--- src/rtl/mdio_pkg.sv ---
// Shared MDIO Clause-22 encodings, frame geometry and FSM state type.
package mdio_pkg;

  localparam int PREAMBLE_LEN = 32;
  localparam int FRAME_LEN    = 64;

  localparam logic [1:0] ST_CODE  = 2'b01;
  localparam logic [1:0] OP_WRITE = 2'b01;
  localparam logic [1:0] OP_READ  = 2'b10;
  localparam logic [1:0] TA_WRITE = 2'b10;

  typedef enum logic [2:0] {
    S_IDLE,
    S_PRE,
    S_HDR,
    S_TA,
    S_DATA
  } state_e;

  // Read frames release the pad from TA onward, so those positions are just ones.
  function automatic logic [FRAME_LEN-1:0] build_frame(input logic rd,
                                                       input logic [4:0] pa,
                                                       input logic [4:0] ra,
                                                       input logic [15:0] wd);
    return {{PREAMBLE_LEN{1'b1}}, ST_CODE, (rd ? OP_READ : OP_WRITE), pa, ra,
            (rd ? 2'b11 : TA_WRITE), (rd ? 16'hFFFF : wd)};
  endfunction

endpackage

--- src/rtl/mdio_master_if.sv ---
// Request/response bus between a host and mdio_master.
// Carries no_pre only when MDIO_PREAMBLE_SUPPRESS_EN is defined.
interface mdio_master_if;
  logic        start;
  logic        op_read;
  logic [4:0]  phy_addr;
  logic [4:0]  reg_addr;
  logic [15:0] wr_data;
  logic        busy;
  logic        done;
  logic [15:0] rd_data;
  logic        rd_err;
`ifdef MDIO_PREAMBLE_SUPPRESS_EN
  logic        no_pre;

  modport master (output start, op_read, phy_addr, reg_addr, wr_data, no_pre,
                  input  busy, done, rd_data, rd_err);
  modport slave  (input  start, op_read, phy_addr, reg_addr, wr_data, no_pre,
                  output busy, done, rd_data, rd_err);
`else
  modport master (output start, op_read, phy_addr, reg_addr, wr_data,
                  input  busy, done, rd_data, rd_err);
  modport slave  (input  start, op_read, phy_addr, reg_addr, wr_data,
                  output busy, done, rd_data, rd_err);
`endif
endinterface

--- src/rtl/mdc_clk_gen.sv ---
// MDC divider: down-counter over CLK_DIV cycles per half-period, strobing
// mdc_rise at the end of the low half and bit_start at the end of the high half.
module mdc_clk_gen #(
  parameter int CLK_DIV = 10
) (
  input  logic clk,
  input  logic rst,
  input  logic run,
  input  logic load,
  output logic bit_start,
  output logic mdc_rise
);

  logic [7:0] cnt;
  logic       phase;
  logic       tc;

  always_ff @(posedge clk or posedge rst) begin
    if (rst) begin
      cnt   <= 8'd0;
      phase <= 1'b0;
    end else if (load) begin
      cnt   <= 8'(CLK_DIV - 1);
      phase <= 1'b0;
    end else if (!run) begin
      cnt   <= 8'd0;
      phase <= 1'b0;
    end else if (cnt == 8'd0) begin
      cnt   <= 8'(CLK_DIV - 1);
      phase <= ~phase;
    end else begin
      cnt <= cnt - 8'd1;
    end
  end

  assign tc        = run && (cnt == 8'd0);
  assign mdc_rise  = tc && !phase;
  assign bit_start = tc && phase;

endmodule

--- src/rtl/mdio_master.sv ---
// Clause-22 MDIO management master (frame FSM, pad control, read capture).
// Optional MDIO_PREAMBLE_SUPPRESS_EN adds bus.no_pre to skip the 32-bit preamble.
module mdio_master
  import mdio_pkg::*;
#(
  parameter int CLK_DIV = 10
) (
  input  logic         clk,
  input  logic         rst,
  mdio_master_if.slave bus,
  output logic         mdc,
  output logic         mdio_o,
  output logic         mdio_t,
  input  logic         mdio_i
);

  // state  | meaning
  // S_IDLE | waiting for start, pad released, mdc low
  // S_PRE  | 32 preamble ones
  // S_HDR  | ST, OP, PHY and register address (14 bits)
  // S_TA   | turnaround (2 bits); reads release the pad here
  // S_DATA | 16 payload bits, then done
  state_e          state;
  logic [4:0]      bit_cnt;
  logic [63:0]     tx_sr;
  logic [15:0]     rx_sr;
  logic            op_read_q;
  logic            ta_q;
  logic            busy_q;
  logic            done_q;
  logic [15:0]     rd_data_q;
  logic            rd_err_q;
  logic            accept;
  logic            skip_pre;
  logic            bit_start;
  logic            mdc_rise;
  logic [63:0]     frame;

`ifdef MDIO_PREAMBLE_SUPPRESS_EN
  assign skip_pre = bus.no_pre;
`else
  assign skip_pre = 1'b0;
`endif

  assign accept = (state == S_IDLE) && !done_q && bus.start;
  assign frame  = build_frame(bus.op_read, bus.phy_addr, bus.reg_addr, bus.wr_data);

  mdc_clk_gen #(.CLK_DIV(CLK_DIV)) u_clk_gen (
    .clk       (clk),
    .rst       (rst),
    .run       (busy_q),
    .load      (accept),
    .bit_start (bit_start),
    .mdc_rise  (mdc_rise)
  );

  always_ff @(posedge clk or posedge rst) begin
    if (rst) begin
      state     <= S_IDLE;
      bit_cnt   <= 5'd0;
      tx_sr     <= '1;
      rx_sr     <= 16'h0000;
      op_read_q <= 1'b0;
      ta_q      <= 1'b0;
      busy_q    <= 1'b0;
      done_q    <= 1'b0;
      rd_data_q <= 16'h0000;
      rd_err_q  <= 1'b0;
      mdc       <= 1'b0;
      mdio_o    <= 1'b1;
      mdio_t    <= 1'b0;
    end else begin
      done_q <= 1'b0;
      if (state == S_IDLE) begin
        if (accept) begin
          busy_q    <= 1'b1;
          op_read_q <= bus.op_read;
          mdio_t    <= 1'b1;
          mdc       <= 1'b0;
          if (skip_pre) begin
            state   <= S_HDR;
            bit_cnt <= 5'd13;
            mdio_o  <= frame[31];
            tx_sr   <= {frame[30:0], {33{1'b1}}};
          end else begin
            state   <= S_PRE;
            bit_cnt <= 5'(PREAMBLE_LEN - 1);
            mdio_o  <= frame[63];
            tx_sr   <= {frame[62:0], 1'b1};
          end
        end
      end else begin
        if (mdc_rise) begin
          mdc <= 1'b1;
          if (state == S_TA && bit_cnt == 5'd0) ta_q <= mdio_i;
          if (state == S_DATA) rx_sr <= {rx_sr[14:0], mdio_i};
        end
        if (bit_start) begin
          mdc    <= 1'b0;
          mdio_o <= tx_sr[63];
          tx_sr  <= {tx_sr[62:0], 1'b1};
          if (bit_cnt != 5'd0) begin
            bit_cnt <= bit_cnt - 5'd1;
          end else begin
            case (state)
              S_PRE: begin
                state   <= S_HDR;
                bit_cnt <= 5'd13;
              end
              S_HDR: begin
                state   <= S_TA;
                bit_cnt <= 5'd1;
                if (op_read_q) mdio_t <= 1'b0;
              end
              S_TA: begin
                state   <= S_DATA;
                bit_cnt <= 5'd15;
              end
              default: begin
                state   <= S_IDLE;
                busy_q  <= 1'b0;
                done_q  <= 1'b1;
                mdio_o  <= 1'b1;
                mdio_t  <= 1'b0;
                if (op_read_q) begin
                  rd_data_q <= rx_sr;
                  rd_err_q  <= ta_q;
                end
              end
            endcase
          end
        end
      end
    end
  end

  assign bus.busy    = busy_q;
  assign bus.done    = done_q;
  assign bus.rd_data = rd_data_q;
  assign bus.rd_err  = rd_err_q;

endmodule

--- src/flat_wrapper.sv ---
// flat-port wrapper written by rule: the top's interface ports become plain ports
module mdio_master_flat import mdio_pkg::*;
#(
  parameter int CLK_DIV = 10
)
  (clk, rst, mdc, mdio_o, mdio_t, mdio_i, bus_start, bus_op_read, bus_phy_addr, bus_reg_addr, bus_wr_data, bus_busy, bus_done, bus_rd_data, bus_rd_err);
  mdio_master_if bus_i ();
  input  logic clk;
  input  logic rst;
  output logic mdc;
  output logic mdio_o;
  output logic mdio_t;
  input  logic mdio_i;
  input wire logic [$bits(bus_i.start)-1:0] bus_start;
  input wire logic [$bits(bus_i.op_read)-1:0] bus_op_read;
  input wire logic [$bits(bus_i.phy_addr)-1:0] bus_phy_addr;
  input wire logic [$bits(bus_i.reg_addr)-1:0] bus_reg_addr;
  input wire logic [$bits(bus_i.wr_data)-1:0] bus_wr_data;
  output wire logic [$bits(bus_i.busy)-1:0] bus_busy;
  output wire logic [$bits(bus_i.done)-1:0] bus_done;
  output wire logic [$bits(bus_i.rd_data)-1:0] bus_rd_data;
  output wire logic [$bits(bus_i.rd_err)-1:0] bus_rd_err;
  assign bus_i.start = bus_start;
  assign bus_i.op_read = bus_op_read;
  assign bus_i.phy_addr = bus_phy_addr;
  assign bus_i.reg_addr = bus_reg_addr;
  assign bus_i.wr_data = bus_wr_data;
  assign bus_busy = bus_i.busy;
  assign bus_done = bus_i.done;
  assign bus_rd_data = bus_i.rd_data;
  assign bus_rd_err = bus_i.rd_err;
  mdio_master #(.CLK_DIV(CLK_DIV)) u_core (.clk(clk), .rst(rst), .bus(bus_i), .mdc(mdc), .mdio_o(mdio_o), .mdio_t(mdio_t), .mdio_i(mdio_i));
endmodule
--- config.mk ---
export PLATFORM = asap7
export DESIGN_NAME = mdio_master_flat
export DESIGN_NICKNAME = d
export VERILOG_FILES = /design/src/rtl/mdio_pkg.sv /design/src/rtl/mdio_master_if.sv /design/src/rtl/mdc_clk_gen.sv /design/src/rtl/mdio_master.sv /design/src/flat_wrapper.sv
export SDC_FILE = /design/constraint.sdc
export NUM_CORES = 1
export LEC_CHECK = 0
export ABC_AREA = 1
export BUFFER_PORTS_ARGS = -buffer_cell BUFx2_ASAP7_75t_R
export CAP_MARGIN = 20
export CORE_ASPECT_RATIO = 1.1
export CORE_MARGIN = 1.2
export CORE_UTILIZATION = 45
export CORNER = TC
export CTS_CLUSTER_SIZE = 8
export DETAILED_ROUTE_END_ITERATION = 6
export GPL_ROUTABILITY_DRIVEN = 0
export PLACE_DENSITY = 0.65
export SLEW_MARGIN = 20
export SYNTH_ARGS = -nofsm -noshare
export SYNTH_HDL_FRONTEND = slang
export SYNTH_SLANG_ARGS = --single-unit
--- constraint.sdc ---
# times in ps, capacitances in fF
create_clock -name clk -period 980 [get_ports clk]
set_input_delay 49 -clock clk [delete_from_list [all_inputs] [get_ports clk]]
set_output_delay 49 -clock clk [all_outputs]
set_load 1 [all_outputs]
==> results of run 1 <==
## worst min path at each step
stage                                   to  slack [ps]  cells after the start        startpoint
floorplan           u_core.bus.rd_data[15]          57                      1  u_core.rx_sr[15]
global placement    u_core.bus.rd_data[15]          59                      1  u_core.rx_sr[15]
detailed placement       u_core.bus.rd_err          59                      1       u_core.ta_q
CTS                        u_core.tx_sr[2]           1                      4    bus_wr_data[1]
global route              u_core.tx_sr[14]           1                      4   bus_wr_data[13]
finish                    u_core.tx_sr[14]           6                      4   bus_wr_data[13]
## metal layers
layer	vias up	part of all wire, %	GRT usage, %
M7	-	0	0
M6	0	0	0
M5	0	3.2	2.215
M4	44	7.0	2.374
M3	203	49	12.83
M2	3099	41	14.87
M1	2107	-	-
## stage by stage
step / cells / hold slack, ps
floorplan: 704 / 56.85
finish: 887 / 5.954
detailed placement: 835 / 58.90
global placement: 835 / 58.70
CTS: 883 / 1.014
global route: 887 / 1.039
## layout by cell type (no fill, tap or decap), drive strengths merged
cell / count
NAND2: 131
DFFASRHQN: 120
TIEHI: 120
BUF: 98
INV: 80
OA21: 51
OAI21: 50
NOR2: 41
AO21: 38
OAI22: 16
AOI21: 8
AND3: 7
AND2: 7
OR3: 6
NOR3: 3
NAND3: 2
XOR2: 2
AO22: 1
## sequential cells by signal, indices dropped and copies added, names as in the netlist, 3 cells and up
signal and flops:
u_core.bit_cnt 5, u_core.bus.rd_data 16, u_core.rx_sr 16, u_core.state 3, u_core.tx_sr 63, u_core.u_clk_gen.cnt 8
## Yosys cell counts, types with 3 or more instances
cell,number,area (um2)
NOR2x1_ASAP7_75t_R,37,3.237
DFFASRHQNx1_ASAP7_75t_R,120,45.49
OA21x2_ASAP7_75t_R,51,5.205
AND3x1_ASAP7_75t_R,7,0.6124
OR3x1_ASAP7_75t_R,6,0.5249
BUFx6f_ASAP7_75t_R,5,0.7290
INVx1_ASAP7_75t_R,68,2.974
NAND2x2_ASAP7_75t_R,3,0.4374
AND2x2_ASAP7_75t_R,6,0.5249
AOI21x1_ASAP7_75t_R,8,0.9331
OAI21x1_ASAP7_75t_R,50,5.832
AO21x2_ASAP7_75t_R,6,0.6124
AO21x1_ASAP7_75t_R,32,2.799
OAI22x1_ASAP7_75t_R,16,2.333
INVx2_ASAP7_75t_R,3,0.1750
BUFx3_ASAP7_75t_R,12,1.050
NAND2x1_ASAP7_75t_R,128,11.20
NOR2x2_ASAP7_75t_R,4,0.5832
BUFx2_ASAP7_75t_R,10,0.7290
## report_power, final
part           switching [mW]  total [mW]  leakage (nW)  internal, mW
logic                   0.146       0.246          46.9         0.100
registers              0.0255       0.195          20.9         0.170
clock network          0.0625       0.157          7.32        0.0949
## cell families after synthesis
kind of cell,after synthesis
XOR/XNOR,2
other,1
flip-flops,120
buffers and inverters,101
AND/OR/NAND/NOR,197
AO/OA/AOI/OAI,164
## worst max-delay path, delay by kind of cell, from the launching register on
family / cells / cell delay, ps
AND/OR/NAND/NOR: 4 / 228
AO/OA/AOI/OAI: 1 / 23
flip-flops: 1 / 78
buffers and inverters: 4 / 145
## layout make-up
class,instances,share of cell area (%)
Tap cell,106,2.940
Inverter,72,3.120
Timing Repair Buffer,75,5.976
Tie cell,120,4.992
Clock inverter,8,0.7072
Sequential cell,120,43.26
Clock buffer,23,4.160
Multi-Input combinational cell,363,34.84
==> results.txt, run 1 <==
0 antenna diodes ended up in the layout. The clock net sink count is 120. The post-synthesis xor/xnor area fraction is less than 1%.

Across the whole layout, storage elements account for 45.49 um2. The die area is 268.8 um2. Detailed placement finished with a half-perimeter wire length of 880.3 um.

Hold repair after CTS inserted 17 buffers. The maximum fanout along the worst path is 52. The average wire length per cell after detail routing came out at 1.539 um. The total iterations of the first detailed-routing run came out at 3. The path class of the lowest-slack min-delay path is in2reg. The final setup skew came out at 4.712 ps.

The final hold violation count is 0. At the worst endpoint, the arrival time is 598 ps. The kind of end point of the critical path is a register. The signal on the critical path passes through INVx2, NOR2x2, AND3x1, NOR2x2, BUFx6f, BUFx24, BUFx24, NAND2x1, OA21x2. The via-per-instance ratio came out at 6.148. The summed area of non-filler cells in the final layout came out at 105.2 um2.

The peak supply drop is 1.745 mV. The transition time of the tightest slew-check pin came out at 245.4 ps. The synthesized area per cell came out at 0.1507 um2.

The core region is around 190 um2. At the later pin of the worst-skew pair, clock insertion delay measures 83 ps. The setup violation total in the final timing report came out at 0. The worst pin sits at a relative slew slack of 23.30%. For this run the aggregate overflow at the end of global routing stands at 0.

The static power due to leakage is approximately 75 nW. The end-of-flow core utilization is 55.32%. The global-route wire length before repair came out at 2329 um. The run finished with clean final reports.

Sequential cells were found to cover ~52% of the synthesized design area. The longest individual stage delay on the worst path is between 90 and 100 ps. The total power divided by cell area is 5697 mW/mm2. Tracing the worst setup path back leads to its startpoint at u_core.state[2]. In this run the number of H-tree levels came out at 4. The number of warnings printed during yosys synthesis came out at 1.

The count of input and output buffers is 52. The netlist area before placement came out at approximately 90 um2. Summing the areas of all compound-gate instances in the mapped netlist gives 20.26% of the synthesized area.

The max-capacitance violation count is 0. The final total power came out at between 0.5 and 0.6 mW. The adder and majority gate portion of the synthesized area came out at 0%.

The critical path is of the reg2reg type. The layout has 980 filler cells. The routed design uses 670 um of M3 wire. STA puts the critical path data required time at 1044 ps. The largest net degree at the start of global routing is 133. The synthesized netlist cell count is 585. In this run, synthesis produced a sequential element count of 120. The post-route setup TNS came out at 0 ps. Counting distinct cell types in the post-synthesis netlist gives 28.

Setup repair after global routing left no endpoint under its margin. TritonCTS built the clock tree. By area, the combinational part of the netlist is dominated by simple AND/OR/NAND/NOR gates.

The simple-gate share of the synthesized area is 20.94%. The buffer type at the clock tree root is BUFx4_ASAP7_75t_R. The number of core rows is between 50 and 60. The area added between synthesis and finish is 19.31%. The total I/O pin count came out at 53. The worst-case setup slack after placement is about 480 ps. The most critical setup path has its endpoint at u_core.tx_sr[48]. The slowest stage of the critical path belongs to the cell NOR2x2_ASAP7_75t_R.

The post-place instance area is 97.77 um2. The slack of the worst reg-to-reg path came out at between 400 and 500 ps. Static timing analysis puts the maximum clock frequency at 1873 MHz. Summing all multi-input logic gate instances after layout gives 36.64 um2.

The maximum number of buffers from clock root to sink is 2. The startpoint identified for the worst register-to-register timing path is u_core.state[2]. The sum of routed wire segments on M2 came out at about 550 um.

The endpoint of the worst register-to-register path is u_core.tx_sr[48]. The worst path meets setup with between 400 and 500 ps of slack. From bottom edge to top edge, the die measures 17.08 um. The number of global-route vias before repair is between 5k and 6k. The count of unresolved DRC violations after routing came out at 0. The path depth of the worst reg2reg path is 9.

Clock-pin slew was measured on the worst setup and hold paths at ~15 ps. Summing over every cut layer, the via total after detailed routing is 5,453. The element type at the critical path start is a register. The total CTS buffers came out at 17. The final max-slew violation count was 0.

Post-CTS timing repair inserted 0 buffers for setup. The share of the cycle needed by the critical path after routing is 54.49%. Among all flip-flop cells after synthesis, the most frequent one is DFFASRHQNx1_ASAP7_75t_R. The share of post-route cells with drive strength above 1 is 24.20%. At the end of the flow, the number of nets in the layout was 800.

The length of routed M4 wiring came out at between 90 and 100 um. The remaining antenna violation count is 0. The share of flip-flops with an asynchronous set or reset is 100.0%. The global routing usage summed across all routing layers is between 6 and 7%.

For this configuration, the core starts out at a cell density of 46.36%. The count of routing violations after the opening detailed-route iteration is 120. The post-cts gate resize count came out at 0. In this run the horizontal extent of the chip is 15.74 um.

The final routed wirelength across all metal layers came out at ~1400 um. The minimum period implied by the final worst setup slack came out at 534.0 ps.
No activity file was read; power rests on OpenSTA's default activity.
==> run 2, diff against run 1 <==
==> constraint.sdc (replaced) <==
# times in ps, capacitances in fF
create_clock -name clk -period 550 [get_ports clk]
set_input_delay 27.5 -clock clk [delete_from_list [all_inputs] [get_ports clk]]
set_output_delay 27.5 -clock clk [all_outputs]
set_load 1 [all_outputs]
==> run 2 against run 1 <==
Compared with the run above:
- first-iteration DRC count shrank 5.0%
- highest routed layer unchanged
- sequential power grew 78%
- critical endpoint is now u_core.tx_sr[47]
- clock power grew 78%
- critical path depth shrank 2
- clock skew grew 2.7 ps
- die area is the same
- final cell count grew 6.5%
- non-clock buffer count grew 57
- final area grew 4.0%
- core utilization grew 2.2 points
- maximum frequency grew 19%
==> results.txt, run 2 (same netlist as run 1, synthesis figures left out) <==
The part of the power in combinational logic came out at 42.3%. The total I/O pin count came out at between 50 and 60. The minimum period implied by the final worst setup slack is 449.2 ps. The least setup slack across all paths after layout came out at slightly above 100 ps. The leftover overflow at the end of global routing is 0.

The total power divided by cell area came out at 9931 mW/mm2. Dividing the detail-routed wire length by the instance count gives 1.517 um. The longest individual stage delay on the worst path came out at about 78 ps. The via-per-instance ratio is ~6.1.

The switching share of power is 39.16%. The final hold violation count is 0. In the layout the commonest cells are NAND2x1_ASAP7_75t_R (128), BUFx2_ASAP7_75t_R (124), DFFASRHQNx1_ASAP7_75t_R (120), TIEHIx1_ASAP7_75t_R (120), INVx1_ASAP7_75t_R (66). The floorplan die width is 15.74 um.

Clock latency on the worst-skew pair, taken at its later pin, is 86 ps. The die boundary height came out at 17.08 um. Grouping stages by cell kind, the critical path spends the most delay in buffers and inverters. For this configuration, the core starts out at a cell density of a little under half.

For this design the total switching power over the nets is 0.4254 mW. The count of buffers added by post-CTS timing repair for setup came out at 0. The worst-case setup slack after placement came out at 103.9 ps. The worst slew margin relative to its limit is 43.63%. The required time of the critical path is between 600 and 700 ps. The number of buffers inserted for hold repair after clock tree synthesis is 60. The final routed wirelength across all metal layers is roughly 1400 um. The antenna diode count is 0. The count of input and output buffers came out at between 50 and 60. The share of post-route cells with drive strength above 1 came out at 29.44%.

The length of routed M4 wiring is roughly 84 um. The count of unresolved DRC violations after routing came out at 0. The static power due to leakage is 78.97 nW. The routed length on M3 came out at 723 um. The peak supply drop is 4.072 mV.

The worst setup path is launched from a register. Tracing the worst setup path back leads to its startpoint at u_core.state[2]. The total iterations of the first detailed-routing run came out at 4. The CTS tree is done. The type of the worst setup path is reg2reg. The number of levels in the clock H-tree is 4. Setup repair after global routing left no endpoint under its margin.

The final total power is around 1.1 mW. The cell-internal power came out at 0.6608 mW. The share of power burned in registers is 32.0%. The largest net degree at the start of global routing came out at 86.

Summing over every cut layer, the via total after detailed routing is 5,727. The share of the cycle needed by the critical path after routing came out at 81.66%. The maximum fanout along the worst path is 66. The area added between synthesis and finish is 24.10%. The critical path contains buffers and inverters numbering 3 combined.

The maximum number of buffers from clock root to sink is 2. The core region is ~190 um2. The sum of routed wire segments on M2 came out at 587 um.

The transition time of the tightest slew-check pin came out at 180.4 ps. The buffer type at the clock tree root is BUFx4_ASAP7_75t_R. The post-route setup TNS is 0 ps. For this run, the top clock speed supported by timing is 2226 MHz. The clock-pin slew of the registers on the worst-case setup and hold paths came out at 14 ps.

The final-layout fill cell count came out at 1,012. The path class of the lowest-slack min-delay path is in2reg. Setup violations remaining at the end of the flow were counted as 0. Hold timing on the final database bottoms out at a slack of 3.250 ps. For this block, the initial DRC count from the detailed router was approximately 110. The post-cts gate resize count came out at 0. The clock arrives with 7.410 ps of skew.

The flip-flop count of the largest register, all copies and words added is 63. The most common cell after layout, fill and taps aside is NAND2x1_ASAP7_75t_R. The portion of total power attributed to the clock network is 25.7%. Counting flops per register, the top entry is u_core.tx_sr. The run finished with clean final reports. In this run the core area contains 53 standard-cell rows. The startpoint identified for the worst register-to-register timing path is u_core.state[2]. The final max-slew violation count is 0.

The clock net sink count came out at 120. The cell that appears most often on the critical path is NOR2x2_ASAP7_75t_R. The die covers around 270 um2.

At the worst endpoint, the arrival time is just over 500 ps. The remaining antenna violation count came out at 0. The first global-routing pass estimated roughly 2500 um of wire. Detailed placement ended at an HPWL of 927.4 um.

The final-stage net count is 857. In this run, CTS created clock tree buffers numbering 17. The kind of end point of the critical path is a register. The critical path goes through INVx2, NOR2x2, BUFx3, NOR3x2, NOR2x2, BUFx10, OA21x2.

In this run the most critical hold path is launched from bus_phy_addr[4]. For this design, the slowest cell found on the critical path is DFFASRHQNx1_ASAP7_75t_R. The global routing usage summed across all routing layers is 6.932%. The number of global-route vias before repair is 5,505. The max-capacitance violation count is 0.
## run 2: changes by cell type in the layout (fill, tap and decap cells not counted), sizes merged
cell  change
BUF      +57
INV       +1
## run 2: layout make-up
class	instances	area, um2	area share, %
flip-flops and latches	120	45.49	41.59
multi-input cells	363	36.64	33.50
repair buffers	132	10.51	9.611
tie cells	120	5.249	4.799
clock buffers	23	4.345	3.972
inverters	72	3.281	2.999
well taps	106	3.091	2.826
clock inverters	9	0.7727	0.7065
## run 2: layer usage
metal / track usage (%) / part of all wire, % / vias up
M1: - / - / 2222
M2: 15.66 / 41 / 3264
M3: 13.89 / 50 / 196
M4: 2.316 / 5.9 / 45
M5: 2.154 / 2.6 / 0
M6: 0 / 0 / 0
M7: 0 / 0 / -
## run 2: path summary, 6_finish.rpt
path,endpoint,slack (ps),cells past startpoint
max,u_core.tx_sr[47],101,7
min,u_core.tx_sr[28],3,4
max reg2reg,u_core.tx_sr[47],101,7
min reg2reg,u_core.bus.rd_data[2],56,1
max in group asynchronous,u_core.tx_sr[20],394,7
min in group asynchronous,u_core.bus.rd_data[7],5,5
## run 2: stage by stage
stage,cell area [um2],cells,utilization [%]
6_report,109.4,945,57.54
3_5_place_dp,98.33,840,51.73
3_3_place_gp,98.33,840,51.73
4_1_cts,107.8,932,56.72
5_1_grt,109.4,945,57.54
2_1_floorplan,93.36,704,-
## run 2: power by group through the flow
| stage | sequential (mW) | combinational [mW] | clock, mW |
|---|---|---|---|
| global placement | 0.352 | 0.424 | 0 |
| detailed placement | 0.352 | 0.431 | 0 |
| floorplan | 0.348 | 0.408 | 0 |
| global route | 0.351 | 0.486 | 0.291 |
| finish | 0.347 | 0.460 | 0.279 |
| CTS | 0.348 | 0.457 | 0.282 |
## run 2: tightest hold or removal path, delay by kind of cell
kind | cells | cell delay, ps
AOI/OAI and AO/OA | 2 | 41
buffers and inverters | 2 | 32
==> run 3, diff against run 2 <==
--- a/config.mk
+++ b/config.mk
@@ -15,7 +15,7 @@
 export CTS_CLUSTER_SIZE = 8
 export DETAILED_ROUTE_END_ITERATION = 6
 export GPL_ROUTABILITY_DRIVEN = 0
-export PLACE_DENSITY = 0.65
+export PLACE_DENSITY = 0.67
 export SLEW_MARGIN = 20
 export SYNTH_ARGS = -nofsm -noshare
 export SYNTH_HDL_FRONTEND = slang
==> constraint.sdc (replaced) <==
# times in ps, capacitances in fF
create_clock -name clk -period 384 [get_ports clk]
set_input_delay 19.2 -clock clk [delete_from_list [all_inputs] [get_ports clk]]
set_output_delay 19.2 -clock clk [all_outputs]
set_load 1 [all_outputs]
==> run 3 against run 2 <==
Compared with the run above:
- worst hold slack got worse by 0.50 ps
- sequential power grew 44%
- die area unchanged
- via count grew 0.16%
- critical endpoint is now u_core.tx_sr[42]
- largest power group unchanged
==> results.txt, run 3 (same netlist as run 1, synthesis figures left out) <==
The count of routing violations after the opening detailed-route iteration is 149. Walking the worst path, the cells encountered are NAND2x1, NOR2x1, NAND3x2, NOR3x2, NOR2x2, BUFx6f, OA21x2. The worst setup path is of the reg2reg kind. The number of core rows came out at 53. The static power due to leakage is 78.33 nW. Setup repair after global routing left no endpoint under its margin.

The total number of vias came out at 5,736. The register with the most flip-flops in the layout has between 60 and 70 of them. The M2 usage is 16.04%. The initial cell density of the core came out at between 40% and 50%. The multi-input combinational cells in the finished layout cover a total of 36.64 um2. The top cell types in the final layout, fill and taps aside, are BUFx2_ASAP7_75t_R (129), NAND2x1_ASAP7_75t_R (128), DFFASRHQNx1_ASAP7_75t_R (120), TIEHIx1_ASAP7_75t_R (120), INVx1_ASAP7_75t_R (66). The final max-slew violation count came to 0. The CTS tree is done.

IR analysis of the VDD net gives a maximum drop of 4.553 mV. The maximum fanout along the worst path is 42. The global routing usage summed across all routing layers is between 7 and 8%. The path class of the tightest hold or removal check is in2async.

The largest register by flop count is u_core.tx_sr. The area of all sequential standard cells is 45.49 um2. The final setup skew is 5.481 ps. The max-capacitance violation count came out at 0. The least setup slack across all paths after layout is around 40 ps.

The kind of cell adding the most delay to the critical path is simple AND/OR/NAND/NOR gates. At the pin with the least slew margin, the transition time is ~250 ps. After routing, the total negative slack on setup checks comes to 0 ps. The number of global-route vias before repair is 5,483. The final routed wirelength across all metal layers came out at 1454 um. The critical path buffer and inverter count came out at 1.

The worst path needs 344.6 ps of the cycle, external delays included. The worst setup path is captured at a register. No sink is reached through more buffers than the 2 on the longest clock path. STA classifies the critical path startpoint as a register. The share of the cycle needed by the critical path after routing is 89.73%. Wire segments on M3 add up to around 730 um in the final route. The worst slew margin relative to its limit is 22.65%. STA puts the critical path data required time at 447 ps.

The global-route wire length before repair came out at 2511 um. The setup violation total in the final timing report is 0. Of the cells placed in the final design, the portion with a size suffix greater than 1 is 29.86%. The total power divided by cell area came out at 14,210 mW/mm2.

The global routing stage identified its most utilized layer as M2. The half-perimeter wire length after placement came out at 949.8 um. The count of buffers added by post-CTS timing repair for setup is 0. The fmax is 2902 MHz. Before antenna repair, the detailed router went through 3 iterations. The via-per-instance ratio is 6.038. The number of levels in the clock H-tree is 4. The net count of the finished layout is 862.

The sum of routed wire segments on M2 came out at 580 um. The global-route M3 utilization came out at 14.11%. The worst-case setup slack after placement is between 50 and 60 ps. The antenna diode count came out at 0. Counting the buffers created by CTS gives 17. Relative to the synthesized area, the layout overhead comes to 23.69%. The remaining antenna violation count is 0. The longest individual stage delay on the worst path came out at 73 ps.

The placeable core area came out at ~190 um2. The flow ran to the end, and the final reports show no timing, DRC or antenna violations. In this run the vertical extent of the chip is 17.08 um. The average wire length per cell after detail routing is 1.531 um. The leftover overflow at the end of global routing is 0.

Input and output buffers added on the ports amount to 52. In this run the clock root is driven by a BUFx4_ASAP7_75t_R. The length of routed M4 wiring is 113 um.

After clock tree synthesis, the clock-pin slew on the worst setup and hold paths is 14 ps. The die area is 268.8 um2. The total I/O pin count came out at 53. The final-layout fill cell count is 923. The final hold violation count is 0. The die is 15.74 um wide. Global routing used 2.667% of the available M4 tracks. The arrival time at the worst endpoint is 407 ps.

The critical path's slowest cell is DFFASRHQNx1_ASAP7_75t_R. The latest clock arrival within the worst-skew pair came out at between 80 and 90 ps. The clock net sink count came out at 120. The most common cell after layout, fill and taps aside is BUFx2_ASAP7_75t_R. The count of unresolved DRC violations after routing came out at 0. The largest net degree at the start of global routing is 76.
[run 3: worst register-to-register path, delay by kind of cell (launching register included)]
kind | cells | stage delay, ps
DFF | 1 | 73
and+or+nand+nor | 5 | 147
AOI/OAI and AO/OA | 1 | 62
buffers and inverters | 1 | 42
[run 3: final cells by class]
class	instances	area share, %
Sequential cell	120	41.73
Multi-Input combinational cell	363	33.61
Timing Repair Buffer	137	9.576
Tie cell	120	4.815
Clock buffer	22	3.665
Inverter	72	3.009
Tap cell	106	2.835
Clock inverter	10	0.7623
[run 3: repair_timing]
action	4_1_cts	5_1_grt
gates resized for setup	0	0
endpoints found under the hold margin	38	0
hold buffers	74	0
[run 3: per-stage QoR]
stage          util (%)  instances  hold WS, ps  power (mW)  cell area, um2
5_1_grt           57.35        950        1.805       1.607           109.0
6_report          57.35        950        2.751       1.549           109.0
4_1_cts           57.35        950        3.853       1.554           109.0
3_5_place_dp      51.97        844        45.82       1.127           98.79
2_1_floorplan         -        704        27.10       1.083           93.36
3_3_place_gp      51.97        844        46.16       1.116           98.79
[run 3: final timing paths]
| kind | start | depth (start not counted) | endpoint | slack, ps |
|---|---|---|---|---|
| worst max-delay path | u_core.u_clk_gen.cnt[7] | 7 | u_core.tx_sr[42] | 39 |
| worst min-delay path | rst | 3 | u_core.state[2] | 3 |
| worst max register to register | u_core.u_clk_gen.cnt[7] | 7 | u_core.tx_sr[42] | 39 |
| worst min register to register | u_core.ta_q | 1 | u_core.bus.rd_err | 55 |
| max in group asynchronous | rst | 4 | u_core.bus.rd_data[2] | 258 |
| min in group clk | bus_wr_data[12] | 6 | u_core.tx_sr[13] | 8 |
[run 3: layer usage]
| metal | up-vias | part of all wire (%) |
|---|---|---|
| M2 | 3246 | 40 |
| M7 | - | 0 |
| M5 | 0 | 2.0 |
| M1 | 2232 | - |
| M3 | 225 | 50 |
| M6 | 0 | 0 |
| M4 | 33 | 7.8 |
[run 3: power breakdown]
part / internal, mW / switching, mW / leakage, nW
clock network: 0.222 / 0.159 / 6.80
logic: 0.278 / 0.391 / 50.6
registers: 0.433 / 0.0648 / 20.9
